File: config.mk
export PLATFORM = asap7
export DESIGN_NAME = muxn_pipe_reg
export DESIGN_NICKNAME = d
export VERILOG_FILES = /design/src/rtl/mux_pkg.sv /design/src/rtl/muxn_andor.sv /design/src/rtl/muxn_pipe_reg.sv
export SDC_FILE = /design/constraint.sdc
export NUM_CORES = 1
export LEC_CHECK = 0
export BUFFER_PORTS_ARGS = -buffer_cell BUFx4_ASAP7_75t_R
export CAP_MARGIN = 20
export CORE_MARGIN = 1
export CORE_UTILIZATION = 40
export CORNER = BC
export CTS_CLUSTER_SIZE = 14
export DETAILED_ROUTE_END_ITERATION = 12
export PLACE_DENSITY_LB_ADDON = 0.3
export SYNTH_ARGS = -nofsm -noshare
export SYNTH_HDL_FRONTEND = slang
export SYNTH_HIERARCHICAL = 1
export SYNTH_MINIMUM_KEEP_SIZE = 0
export SYNTH_SLANG_ARGS = --single-unit
File: constraint.sdc
# times in ps, capacitances in fF
create_clock -name clk_i -period 420 [get_ports clk_i]
set_input_delay 42 -clock clk_i [delete_from_list [all_inputs] [get_ports clk_i]]
set_output_delay 42 -clock clk_i [all_outputs]
set_load 10 [all_outputs]
File: src/rtl/mux_pkg.sv
// -----------------------------------------------------------------------------
// mux_pkg
// Shared definitions for the N-input registered selector (muxn_pipe_reg) and
// its combinational AND-OR core (muxn_andor).
//   sel_width(n)  : select width for n inputs, never less than 1 bit.
//   MUX_ERR_DATA  : fill bit for the data word produced by an out-of-range
//                   select (the whole word is replicated from it).
// The beat record {data, sel, err} depends on the user's WIDTH/SEL_W, so it
// is declared as a packed struct inside the user module.
// -----------------------------------------------------------------------------
package mux_pkg;

    localparam logic MUX_ERR_DATA = '0;

    function automatic int sel_width(input int n);
        int w;
        w = $clog2(n);
        return (w < 1) ? 1 : w;
    endfunction

endpackage

File: src/rtl/muxn_andor.sv
// -----------------------------------------------------------------------------
// muxn_andor
// Purely combinational NUM_IN-to-1 AND-OR selector.
// Ports:
//   i_data [NUM_IN*WIDTH] : packed inputs, input k at [k*WIDTH +: WIDTH]
//   i_sel  [SEL_W]        : binary select
//   o_data [WIDTH]        : selected word, MUX_ERR_DATA fill when out of range
//   o_err                 : i_sel >= NUM_IN
// -----------------------------------------------------------------------------
module muxn_andor
    import mux_pkg::*;
#(
    parameter int NUM_IN = 3,
    parameter int WIDTH  = 32,
    parameter int SEL_W  = sel_width(NUM_IN)
) (
    input  logic [NUM_IN*WIDTH-1:0] i_data,
    input  logic [SEL_W-1:0]        i_sel,
    output logic [WIDTH-1:0]        o_data,
    output logic                    o_err
);

    logic [WIDTH-1:0] w_or;

    // Each input is gated by a one-hot decode of the select and ORed in;
    // an out-of-range select matches no term.
    always_comb begin
        w_or = '0;
        for (int k = 0; k < NUM_IN; k++) begin
            w_or = w_or | (i_data[k*WIDTH +: WIDTH] & {WIDTH{i_sel == SEL_W'(k)}});
        end
    end

    // One extra bit so NUM_IN == 2**SEL_W is representable in the compare.
    assign o_err  = ({1'b0, i_sel} >= (SEL_W+1)'(NUM_IN));
    assign o_data = o_err ? {WIDTH{MUX_ERR_DATA}} : w_or;

endmodule

File: src/rtl/muxn_pipe_reg.sv
// -----------------------------------------------------------------------------
// muxn_pipe_reg
// N-input, WIDTH-bit selector with a registered output stage and valid/ready
// handshakes on both sides, plus flush and out-of-range select detection.
//
// Handshake: a beat moves across an interface on a rising edge where its
// valid and ready are both high; valid/data are held by the sender until then.
// Input accept = in_valid_i && in_ready_o (in_ready_o is already low while
// flush_i is high). Output transfer = out_valid_o && out_ready_i.
//
// Ports:
//   clk_i, rst_i (async, active-high), flush_i (sync clear of held beats)
//   in_data_i [NUM_IN*WIDTH], in_sel_i [SEL_W], in_valid_i, in_ready_o
//   out_data_o [WIDTH], out_sel_o [SEL_W], out_err_o, out_valid_o, out_ready_i
//
// Build option MUXN_PIPE_SKID_EN: when defined, a second holding entry is
// added and in_ready_o comes straight from a register (no path from
// out_ready_i). When undefined, one output register; in_ready_o combinational.
// -----------------------------------------------------------------------------
module muxn_pipe_reg
    import mux_pkg::*;
#(
    parameter int NUM_IN = 3,
    parameter int WIDTH  = 32,
    parameter int SEL_W  = $clog2(NUM_IN)
) (
    input  logic                    clk_i,
    input  logic                    rst_i,
    input  logic                    flush_i,
    input  logic [NUM_IN*WIDTH-1:0] in_data_i,
    input  logic [SEL_W-1:0]        in_sel_i,
    input  logic                    in_valid_i,
    output logic                    in_ready_o,
    output logic [WIDTH-1:0]        out_data_o,
    output logic [SEL_W-1:0]        out_sel_o,
    output logic                    out_err_o,
    output logic                    out_valid_o,
    input  logic                    out_ready_i
);

    typedef struct packed {
        logic [WIDTH-1:0] data;
        logic [SEL_W-1:0] sel;
        logic             err;
    } beat_t;

    logic [WIDTH-1:0] w_sel_data;
    logic             w_sel_err;
    beat_t            w_in_beat;
    logic             w_accept;
    logic             w_xfer;

    beat_t            r_out;
    logic             r_valid;

    muxn_andor #(
        .NUM_IN (NUM_IN),
        .WIDTH  (WIDTH),
        .SEL_W  (SEL_W)
    ) u_andor (
        .i_data (in_data_i),
        .i_sel  (in_sel_i),
        .o_data (w_sel_data),
        .o_err  (w_sel_err)
    );

    assign w_in_beat = '{data: w_sel_data, sel: in_sel_i, err: w_sel_err};
    assign w_accept  = in_valid_i && in_ready_o;
    assign w_xfer    = r_valid && out_ready_i;

`ifdef MUXN_PIPE_SKID_EN
    beat_t r_skid;
    logic  r_skid_full;

    // Ready depends only on the skid entry being free: the output register
    // may be busy, in which case the incoming beat parks in the skid entry.
    assign in_ready_o = !flush_i && !r_skid_full;

    always_ff @(posedge clk_i or posedge rst_i) begin
        if (rst_i) begin
            r_out       <= '0;
            r_valid     <= 1'b0;
            r_skid      <= '0;
            r_skid_full <= 1'b0;
        end else if (flush_i) begin
            // Data registers keep their contents; only occupancy is cleared.
            r_valid     <= 1'b0;
            r_skid_full <= 1'b0;
        end else if (!r_valid || w_xfer) begin
            // Output register free this cycle: the older skid beat goes first.
            if (r_skid_full) begin
                r_out       <= r_skid;
                r_valid     <= 1'b1;
                r_skid_full <= w_accept;
                if (w_accept) begin
                    r_skid <= w_in_beat;
                end
            end else begin
                r_valid <= w_accept;
                if (w_accept) begin
                    r_out <= w_in_beat;
                end
            end
        end else if (w_accept) begin
            r_skid      <= w_in_beat;
            r_skid_full <= 1'b1;
        end
    end
`else
    // Accept whenever the output register is empty or leaving this cycle.
    assign in_ready_o = !flush_i && (!r_valid || out_ready_i);

    always_ff @(posedge clk_i or posedge rst_i) begin
        if (rst_i) begin
            r_out   <= '0;
            r_valid <= 1'b0;
        end else if (flush_i) begin
            r_valid <= 1'b0;
        end else if (!r_valid || w_xfer) begin
            r_valid <= w_accept;
            if (w_accept) begin
                r_out <= w_in_beat;
            end
        end
    end
`endif

    assign out_data_o  = r_out.data;
    assign out_sel_o   = r_out.sel;
    assign out_err_o   = r_out.err;
    assign out_valid_o = r_valid;

endmodule

==> results of run 1 <==
state kept, by name, summed over array words and instances, names as in the netlist:
| register | flops |
|---|---|
| out_data_o | 32 |
| out_err_o | 1 |
| out_sel_o | 2 |
| out_valid_o | 1 |
cell families (layout without fill, tap and decap cells):
family,after synthesis,in the layout,synth area share
AND/OR/NAND/NOR,71,71,0.189
buffers and inverters,67,189,0.124
AO/OA/AOI/OAI,101,101,0.310
other,1,36,0.00121
flip-flops,36,36,0.376
cell type report:
type | count | share of cell area
well taps | 68 | 0.0379
flip-flops and latches | 36 | 0.261
multi-input cells | 172 | 0.345
inverters | 41 | 0.0354
clock buffers | 7 | 0.0136
tie cells | 36 | 0.0301
clock inverters | 1 | 0.00139
repair buffers | 140 | 0.275
worst max-delay path by stage:
stage	cells past startpoint	end	slack (ps)	startpoint
floorplan	3	in_ready_o	251	out_valid_o$_DFFE_PP0P_
global placement	6	out_data_o[1]$_DFFE_PP0P_	196	in_sel_i[0]
detailed placement	6	out_data_o[8]$_DFFE_PP0P_	195	in_sel_i[0]
CTS	3	in_ready_o	186	out_valid_o$_DFFE_PP0P_
global route	3	in_ready_o	178	out_valid_o$_DFFE_PP0P_
finish	3	in_ready_o	185	out_valid_o$_DFFE_PP0P_
stage by stage:
step	utilization	setup slack [ps]	power, µW	hold slack, ps
2_1_floorplan	-	251	329	46.9
3_3_place_gp	0.592	196	407	48.7
3_5_place_dp	0.592	195	408	48.6
4_1_cts	0.601	186	491	19.8
5_1_grt	0.603	178	503	18.7
6_report	0.603	185	490	20.7
where the power goes:
group	internal [µW]	total, µW	switching [µW]	leakage, µW
sequential	141	147	6.72	0.00433
clock	38.8	85.0	46.2	0.000571
combinational	116	258	142	0.0241
total	296	490	194	0.0290
placed cells by master, fill, tap and decap left out, drive strengths merged:
cell,count
AND2,34
TIEHI,36
AO21,32
AO22,32
BUF,147
OA21,36
OR4,35
INV,42
OA211,1
DFFASRHQN,36
NOR2,2
worst register-to-register path: stages (launching register included):
cell         delay [ps]
DFFASRHQNx1          54
OA211x2              66
OA21x2               36
routing by layer:
layer	share of wire	up-vias	GRT usage	wire length [µm]
M7	0	-	0	0
M2	0.36	1703	0.198	365
M6	0	0	0	0
M4	0.10	92	0.0326	104
M1	-	1239	-	-
M3	0.45	266	0.179	461
M5	0.089	0	0.0513	91
==> run summary, run 1 <==
1st-iter DRT viols -> 114
Hold Vio Cnt, Final -> 0
Slew HR -> 0.420
Vias -> 3300
Hold/Removal Path Class -> in2reg
top cell family by delay on the critical path -> simple AND/OR/NAND/NOR gates
std cell rows -> 34
cell area after synthesis -> 36.3 µm²
worst-path fanout max -> 37
Hold Path Stages -> 2
CTS tree -> built
most frequent cells after synthesis -> INVx1, DFFASRHQNx1, OA21x2
Req. time, crit path -> 378 ps
r2r setup slk -> 251 ps
DRT Pass-1 Iters -> 4
Tcrit/Tclk final -> 0.559
fraction of layout cells with a size suffix above 1 -> 0.584
Period minus WS final -> 235 ps
Synth Flop Type -> DFFASRHQNx1
largest cells by area after synthesis -> DFFASRHQNx1, AO22x2, OA21x2
Worst Hold Path EP -> out_valid_o$_DFFE_PP0P_
Setup TNS -> 0 ps
storage element area -> 13.6 µm²
Power Density -> 9360 nW/µm²
ANT nets after route -> 0
# IOs -> 140
GRT Util Overall -> 0.0934
total core area -> 86.8 µm²
Syn. warnings -> 33
Buf/Inv on CP -> 1
share of the synthesized area in the top cell type -> 0.376
Final nets -> 535
Post-synth ARST share -> 1.00
clk slew on worst S/H paths -> 26 ps
height of the chip -> 11.5 µm
Slew Limit Fails -> 0
post-layout instance area -> 52.3 µm²
worst reg2reg endpoint -> out_data_o[26]$_DFFE_PP0P_
hold_buf cts -> 0
largest net degree at the start of global routing -> 38
Worst path slowest cell -> DFFASRHQNx1
Non-Filler Instances -> 501
Area Growth Syn to Fin -> 44.3%
Post-Synthesis Cells -> 276
launching point of the worst reg2reg path -> out_valid_o$_DFFE_PP0P_
TritonCTS buffer count -> 5
fillcell total -> 492
top-count cell post-synth -> INVx1
setup repair after global routing missed its margin -> false
total grt overflow -> 0
area of the multi-input gates -> 18.1 µm²
Seq/Total Area, Yosys -> 0.376
first-pass GRT wire length -> 1.60 mm
CTS sink cnt -> 36
Fmax -> 4260 MHz
ant diodes -> 0
IO buf count -> 139
HPWL after DPL -> 725 µm
Initial Util -> 0.418
Worst path max stage delay -> 55 ps
Remaining DRCs -> 0
clk_skew -> 3.14 ps
worst slew pin tran -> 186 ps
Die Area -> 133 µm²
Pleak -> 0.0290 µW
max-cap viol count -> 0
status -> completed
post-CTS sizing -> 0
# setup viols final -> 0
clk buf depth -> 2
Routed WL -> 1.02 mm
worst vdd ir -> 2.29 mV
cell taking the most area after synthesis -> DFFASRHQNx1
worst path cell trace -> NOR2x2 > NOR2x1 > BUFx4
Avg Cell Area, Syn -> 0.131 µm²
root buffer cell -> BUFx2
Worst Setup Start Kind -> flop
H-Tree Depth -> 2
WP data arrival -> 193 ps
wire per inst -> 2.04 µm
placed insts -> 492
Seq cells post-synth -> 36
cell depth of the worst flop-to-flop path -> 2
Worst Setup Path Type -> reg2out
post-synthesis cell type count -> 18
Hold Crit Start -> in_valid_i
GPL Wtd Cong -> 0.518
number of global-route vias before repair -> 3291
Worst-Skew Late Latency -> 39 ps
via/cell ratio -> 6.59
die width -> 11.5 µm
Crit. End Element -> output pin
placed cell area -> 51.3 µm²
# Post-CTS Setup Buffers -> 0
Power figures use the tool's default switching activity.
==> inputs of run 2 (changes only) <==
Clock period 420 ps to 237 ps, I/O delays scaled along.
==> run 2 against run 1 <==
Clock power increased by 72%. Register-to-register slack got worse by 180 ps. Critical path depth unchanged. Sequential share of layout area decreased by 0.14 points. Cell count increased by 0.80%. Non-clock buffer count increased by 4.
==> run summary, run 2 (same netlist as run 1, synthesis figures left out) <==
status -> completed
Hold/Removal Path Class -> in2reg
Worst path slowest cell -> DFFASRHQNx1
Worst Setup Path Type -> reg2out
1st-iter DRT viols -> 69
Period minus WS final -> 217 ps
Setup TNS -> 0 ps
height of the chip -> 11.5 µm
# Post-CTS Setup Buffers -> 0
Slew Limit Fails -> 0
Remaining DRCs -> 0
Largest register FFs -> 32
Worst-Skew Late Latency -> 38 ps
CTS tree -> built
wire per inst -> 1.99 µm
setup repair after global routing missed its margin -> false
H-Tree Depth -> 2
worst slew pin tran -> 106 ps
worst vdd ir -> 4.29 mV
ANT nets after route -> 0
Buf/Inv on CP -> 1
DRT Pass-1 Iters -> 4
routed length on M2 -> 358 µm
Req. time, crit path -> 213 ps
# setup viols final -> 0
DR WL M3 -> 465 µm
max layer used -> M5
via/cell ratio -> 6.50
Worst Setup Start Kind -> flop
IO buf count -> 139
Pleak -> 0.0292 µW
total grt overflow -> 0
ant diodes -> 0
root buffer cell -> BUFx2
Crit. End Element -> output pin
# IOs -> 140
clk buf depth -> 2
worst path cell trace -> NOR2x2 > NOR2x1 > BUFx4
Initial Util -> 0.418
first-pass GRT wire length -> 1.57 mm
Tcrit/Tclk final -> 0.917
worst-path fanout max -> 37
top cell family by delay on the critical path -> simple AND/OR/NAND/NOR gates
number of global-route vias before repair -> 3230
total core area -> 86.8 µm²
M4 wire length -> 100 µm
Vias -> 3285
TritonCTS buffer count -> 5
commonest non-fill, non-tap cell in the layout -> BUFx4
max-cap viol count -> 0
clk slew on worst S/H paths -> 25 ps
worst hold slack -> 3.02 ps
Fmax -> 4600 MHz
Die Area -> 133 µm²
CTS sink cnt -> 36
GPL Wtd Cong -> 0.526
fraction of layout cells with a size suffix above 1 -> 0.588
GRT Util Overall -> 0.0910
Routed WL -> 1.01 mm
Area Growth Syn to Fin -> 45.1%
largest net degree at the start of global routing -> 38
std cell rows -> 34
HPWL after DPL -> 726 µm
Power Density -> 16400 nW/µm²
Hold Vio Cnt, Final -> 0
commonest cells after routing, fill and taps aside -> BUFx4, INVx1, OA21x2, DFFASRHQNx1, TIEHIx1
die width -> 11.5 µm
WP data arrival -> 194 ps
Slew HR -> 0.668
Worst path max stage delay -> 55 ps
clk_skew -> 2.34 ps
Final nets -> 539
## run 2: worst paths after layout
check / end / startpoint / slack (ps) / cells after the start
max in group asynchronous: out_data_o[22]$_DFFE_PP0P_ / rst_i / 199 / 3
worst max register to register: out_data_o[5]$_DFFE_PP0P_ / out_valid_o$_DFFE_PP0P_ / 69 / 2
worst min-delay path: out_valid_o$_DFFE_PP0P_ / in_valid_i / 3 / 2
worst max-delay path: in_ready_o / out_valid_o$_DFFE_PP0P_ / 20 / 3
min in group asynchronous: out_data_o[8]$_DFFE_PP0P_ / rst_i / 9 / 3
worst min register to register: out_data_o[23]$_DFFE_PP0P_ / out_data_o[23]$_DFFE_PP0P_ / 50 / 2
## run 2: through the flow
stage	instances	worst slack, ps	util	power (µW)	area [µm²]
after CTS	504	22.9	0.606	867	52.5
after detailed placement	496	28.3	0.597	724	51.8
after global routing	505	11.7	0.607	887	52.6
final	505	19.6	0.607	863	52.6
after global placement	496	31.2	0.597	723	51.8
after floorplan	311	86.3	-	583	37.8
## run 2: area by class of cell
cell class	instances	area, µm²
Fill cell	505	34.1
Multi-Input combinational cell	172	18.1
Timing Repair Buffer	144	14.7
Sequential cell	36	13.6
Tap cell	68	1.98
Inverter	41	1.85
Tie cell	36	1.57
Clock buffer	6	0.598
Clock inverter	2	0.160
## run 2: power breakdown
group	internal (µW)	total, µW	switching, µW
combinational	206	457	250
clock	62.2	146	83.5
sequential	249	261	12.2
total	517	863	346
## run 2: what timing repair did
| item | in CTS | in global routing |
|---|---|---|
| gates resized for setup | 0 | 0 |
| hold buffers | 0 | 1 |
| hold endpoints to repair | 0 | 1 |
## run 2: routing by layer
metal  vias up  global-route usage
M1        1247                   -
M2        1705               0.190
M3         244               0.179
M4          89              0.0338
M5           0              0.0445
M6           0                   0
M7           -                   0
==> inputs of run 3 (changes only) <==
Settings changed: CELL_PAD_IN_SITES_DETAIL_PLACEMENT set to 0, CELL_PAD_IN_SITES_GLOBAL_PLACEMENT set to 2, CORE_UTILIZATION 40 to 28, MAX_ROUTING_LAYER set to M5.
==> run 3 against run 2 <==
Combinational power about the same. Clock-buffer cell count increased by 1. Core utilization decreased by 18 points. Largest power group unchanged. Total power rose by 2.7%. Critical path depth is the same. Design area is 1.4% higher. Sequential power is essentially flat.
==> run summary, run 3 (same netlist as run 1, synthesis figures left out) <==
status -> completed
1st-iter DRT viols -> 13
Initial Util -> 0.289
Setup TNS -> 0 ps
area of the multi-input gates -> 18.1 µm²
total core area -> 126 µm²
IO buf count -> 139
Slew HR -> 0.664
CTS tree -> built
clk_skew -> 2.00 ps
worst path cell trace -> NOR2x2 > NOR2x1 > BUFx4
max-cap viol count -> 0
Largest register FFs -> 32
Worst Setup Path Type -> reg2out
fillcell total -> 722
first-pass GRT wire length -> 1.73 mm
Worst path max stage delay -> 53 ps
root buffer cell -> BUFx4
Routed WL -> 1.11 mm
Non-Filler Instances -> 522
Area Growth Syn to Fin -> 47.1%
largest net degree at the start of global routing -> 37
# setup viols final -> 0
height of the chip -> 13.4 µm
Worst path slowest cell -> DFFASRHQNx1
setup repair after global routing missed its margin -> false
die width -> 13.4 µm
Req. time, crit path -> 213 ps
clk slew on worst S/H paths -> 16 ps
Fmax -> 4970 MHz
DR WL M3 -> 497 µm
clk buf depth -> 2
Worst Setup Start Kind -> flop
ANT nets after route -> 0
DRT Pass-1 Iters -> 3
max layer used -> M5
Hold/Removal Path Class -> in2async
# IOs -> 140
Final nets -> 543
post-CTS sizing -> 0
Period minus WS final -> 201 ps
worst slew pin tran -> 107 ps
std cell rows -> 41
worst-path fanout max -> 24
commonest cells after routing, fill and taps aside -> BUFx4, INVx1, OA21x2, DFFASRHQNx1, TIEHIx1
routed length on M2 -> 441 µm
# Post-CTS Setup Buffers -> 0
via/cell ratio -> 6.34
Die Area -> 179 µm²
Remaining DRCs -> 0
H-Tree Depth -> 2
commonest non-fill, non-tap cell in the layout -> BUFx4
Tcrit/Tclk final -> 0.850
worst vdd ir -> 3.31 mV
Buf/Inv on CP -> 1
GPL Wtd Cong -> 0.555
M4 wire length -> 83 µm
CTS sink cnt -> 36
wire per inst -> 2.13 µm
total grt overflow -> 0
hold_buf cts -> 1
Slew Limit Fails -> 0
WP data arrival -> 178 ps
fraction of layout cells with a size suffix above 1 -> 0.591
placed insts -> 513
Vias -> 3312
Worst-Skew Late Latency -> 42 ps
ant diodes -> 0
GRT Util Overall -> 0.0999
top cell family by delay on the critical path -> flip-flops
number of global-route vias before repair -> 3472
HPWL after DPL -> 785 µm
TritonCTS buffer count -> 5
Power Density -> 16600 nW/µm²
Hold Vio Cnt, Final -> 0
storage element area -> 13.6 µm²
Crit. End Element -> output pin
Pleak -> 0.0294 µW
## run 3: layout make-up
type / instances / area share
multi-input combinational: 172 / 0.339
timing repair buffer: 148 / 0.280
sequential: 36 / 0.256
tap: 82 / 0.0448
inverter: 41 / 0.0347
tie: 36 / 0.0295
clock buffer: 7 / 0.0161
## run 3: through the flow
stage	util	cell area [µm²]	setup slack (ps)	total power [µW]	hold WS, ps
after floorplan	-	37.8	86.3	583	28.6
final	0.425	53.3	35.6	887	10.9
after detailed placement	0.417	52.3	33.8	727	45.1
after global placement	0.417	52.3	34.3	727	44.9
after global routing	0.425	53.3	31.3	913	10.2
after CTS	0.424	53.3	36.5	893	0.864
## run 3: path summary, 6_finish.rpt
check	start	to	slack, ps	cells after the start
worst min-delay path	rst_i	out_data_o[7]$_DFFE_PP0P_	11	3
worst max-delay path	out_valid_o$_DFFE_PP0P_	in_ready_o	36	3
worst max register to register	out_valid_o$_DFFE_PP0P_	out_data_o[23]$_DFFE_PP0P_	60	4
min in group clk_i	flush_i	out_valid_o$_DFFE_PP0P_	11	4
max in group asynchronous	rst_i	out_data_o[22]$_DFFE_PP0P_	201	3
worst min register to register	out_data_o[2]$_DFFE_PP0P_	out_data_o[2]$_DFFE_PP0P_	49	2
## run 3: worst min-delay path, cell delays in order
cell	delay, ps
BUFx4	15
INVx1	5
BUFx3	34
## run 3: report_power, final
group	total [µW]	switching (µW)	internal, µW
clock	166	77.6	88.3
combinational	459	252	207
sequential	262	11.7	250
## run 3: layer usage
| layer | global-route usage | vias to the layer above |
|---|---|---|
| M1 | - | 1254 |
| M2 | 0.166 | 1748 |
| M3 | 0.145 | 207 |
| M4 | 0.0272 | 103 |
| M5 | 0.0387 | 0 |
| M6 | - | 0 |
| M7 | - | - |
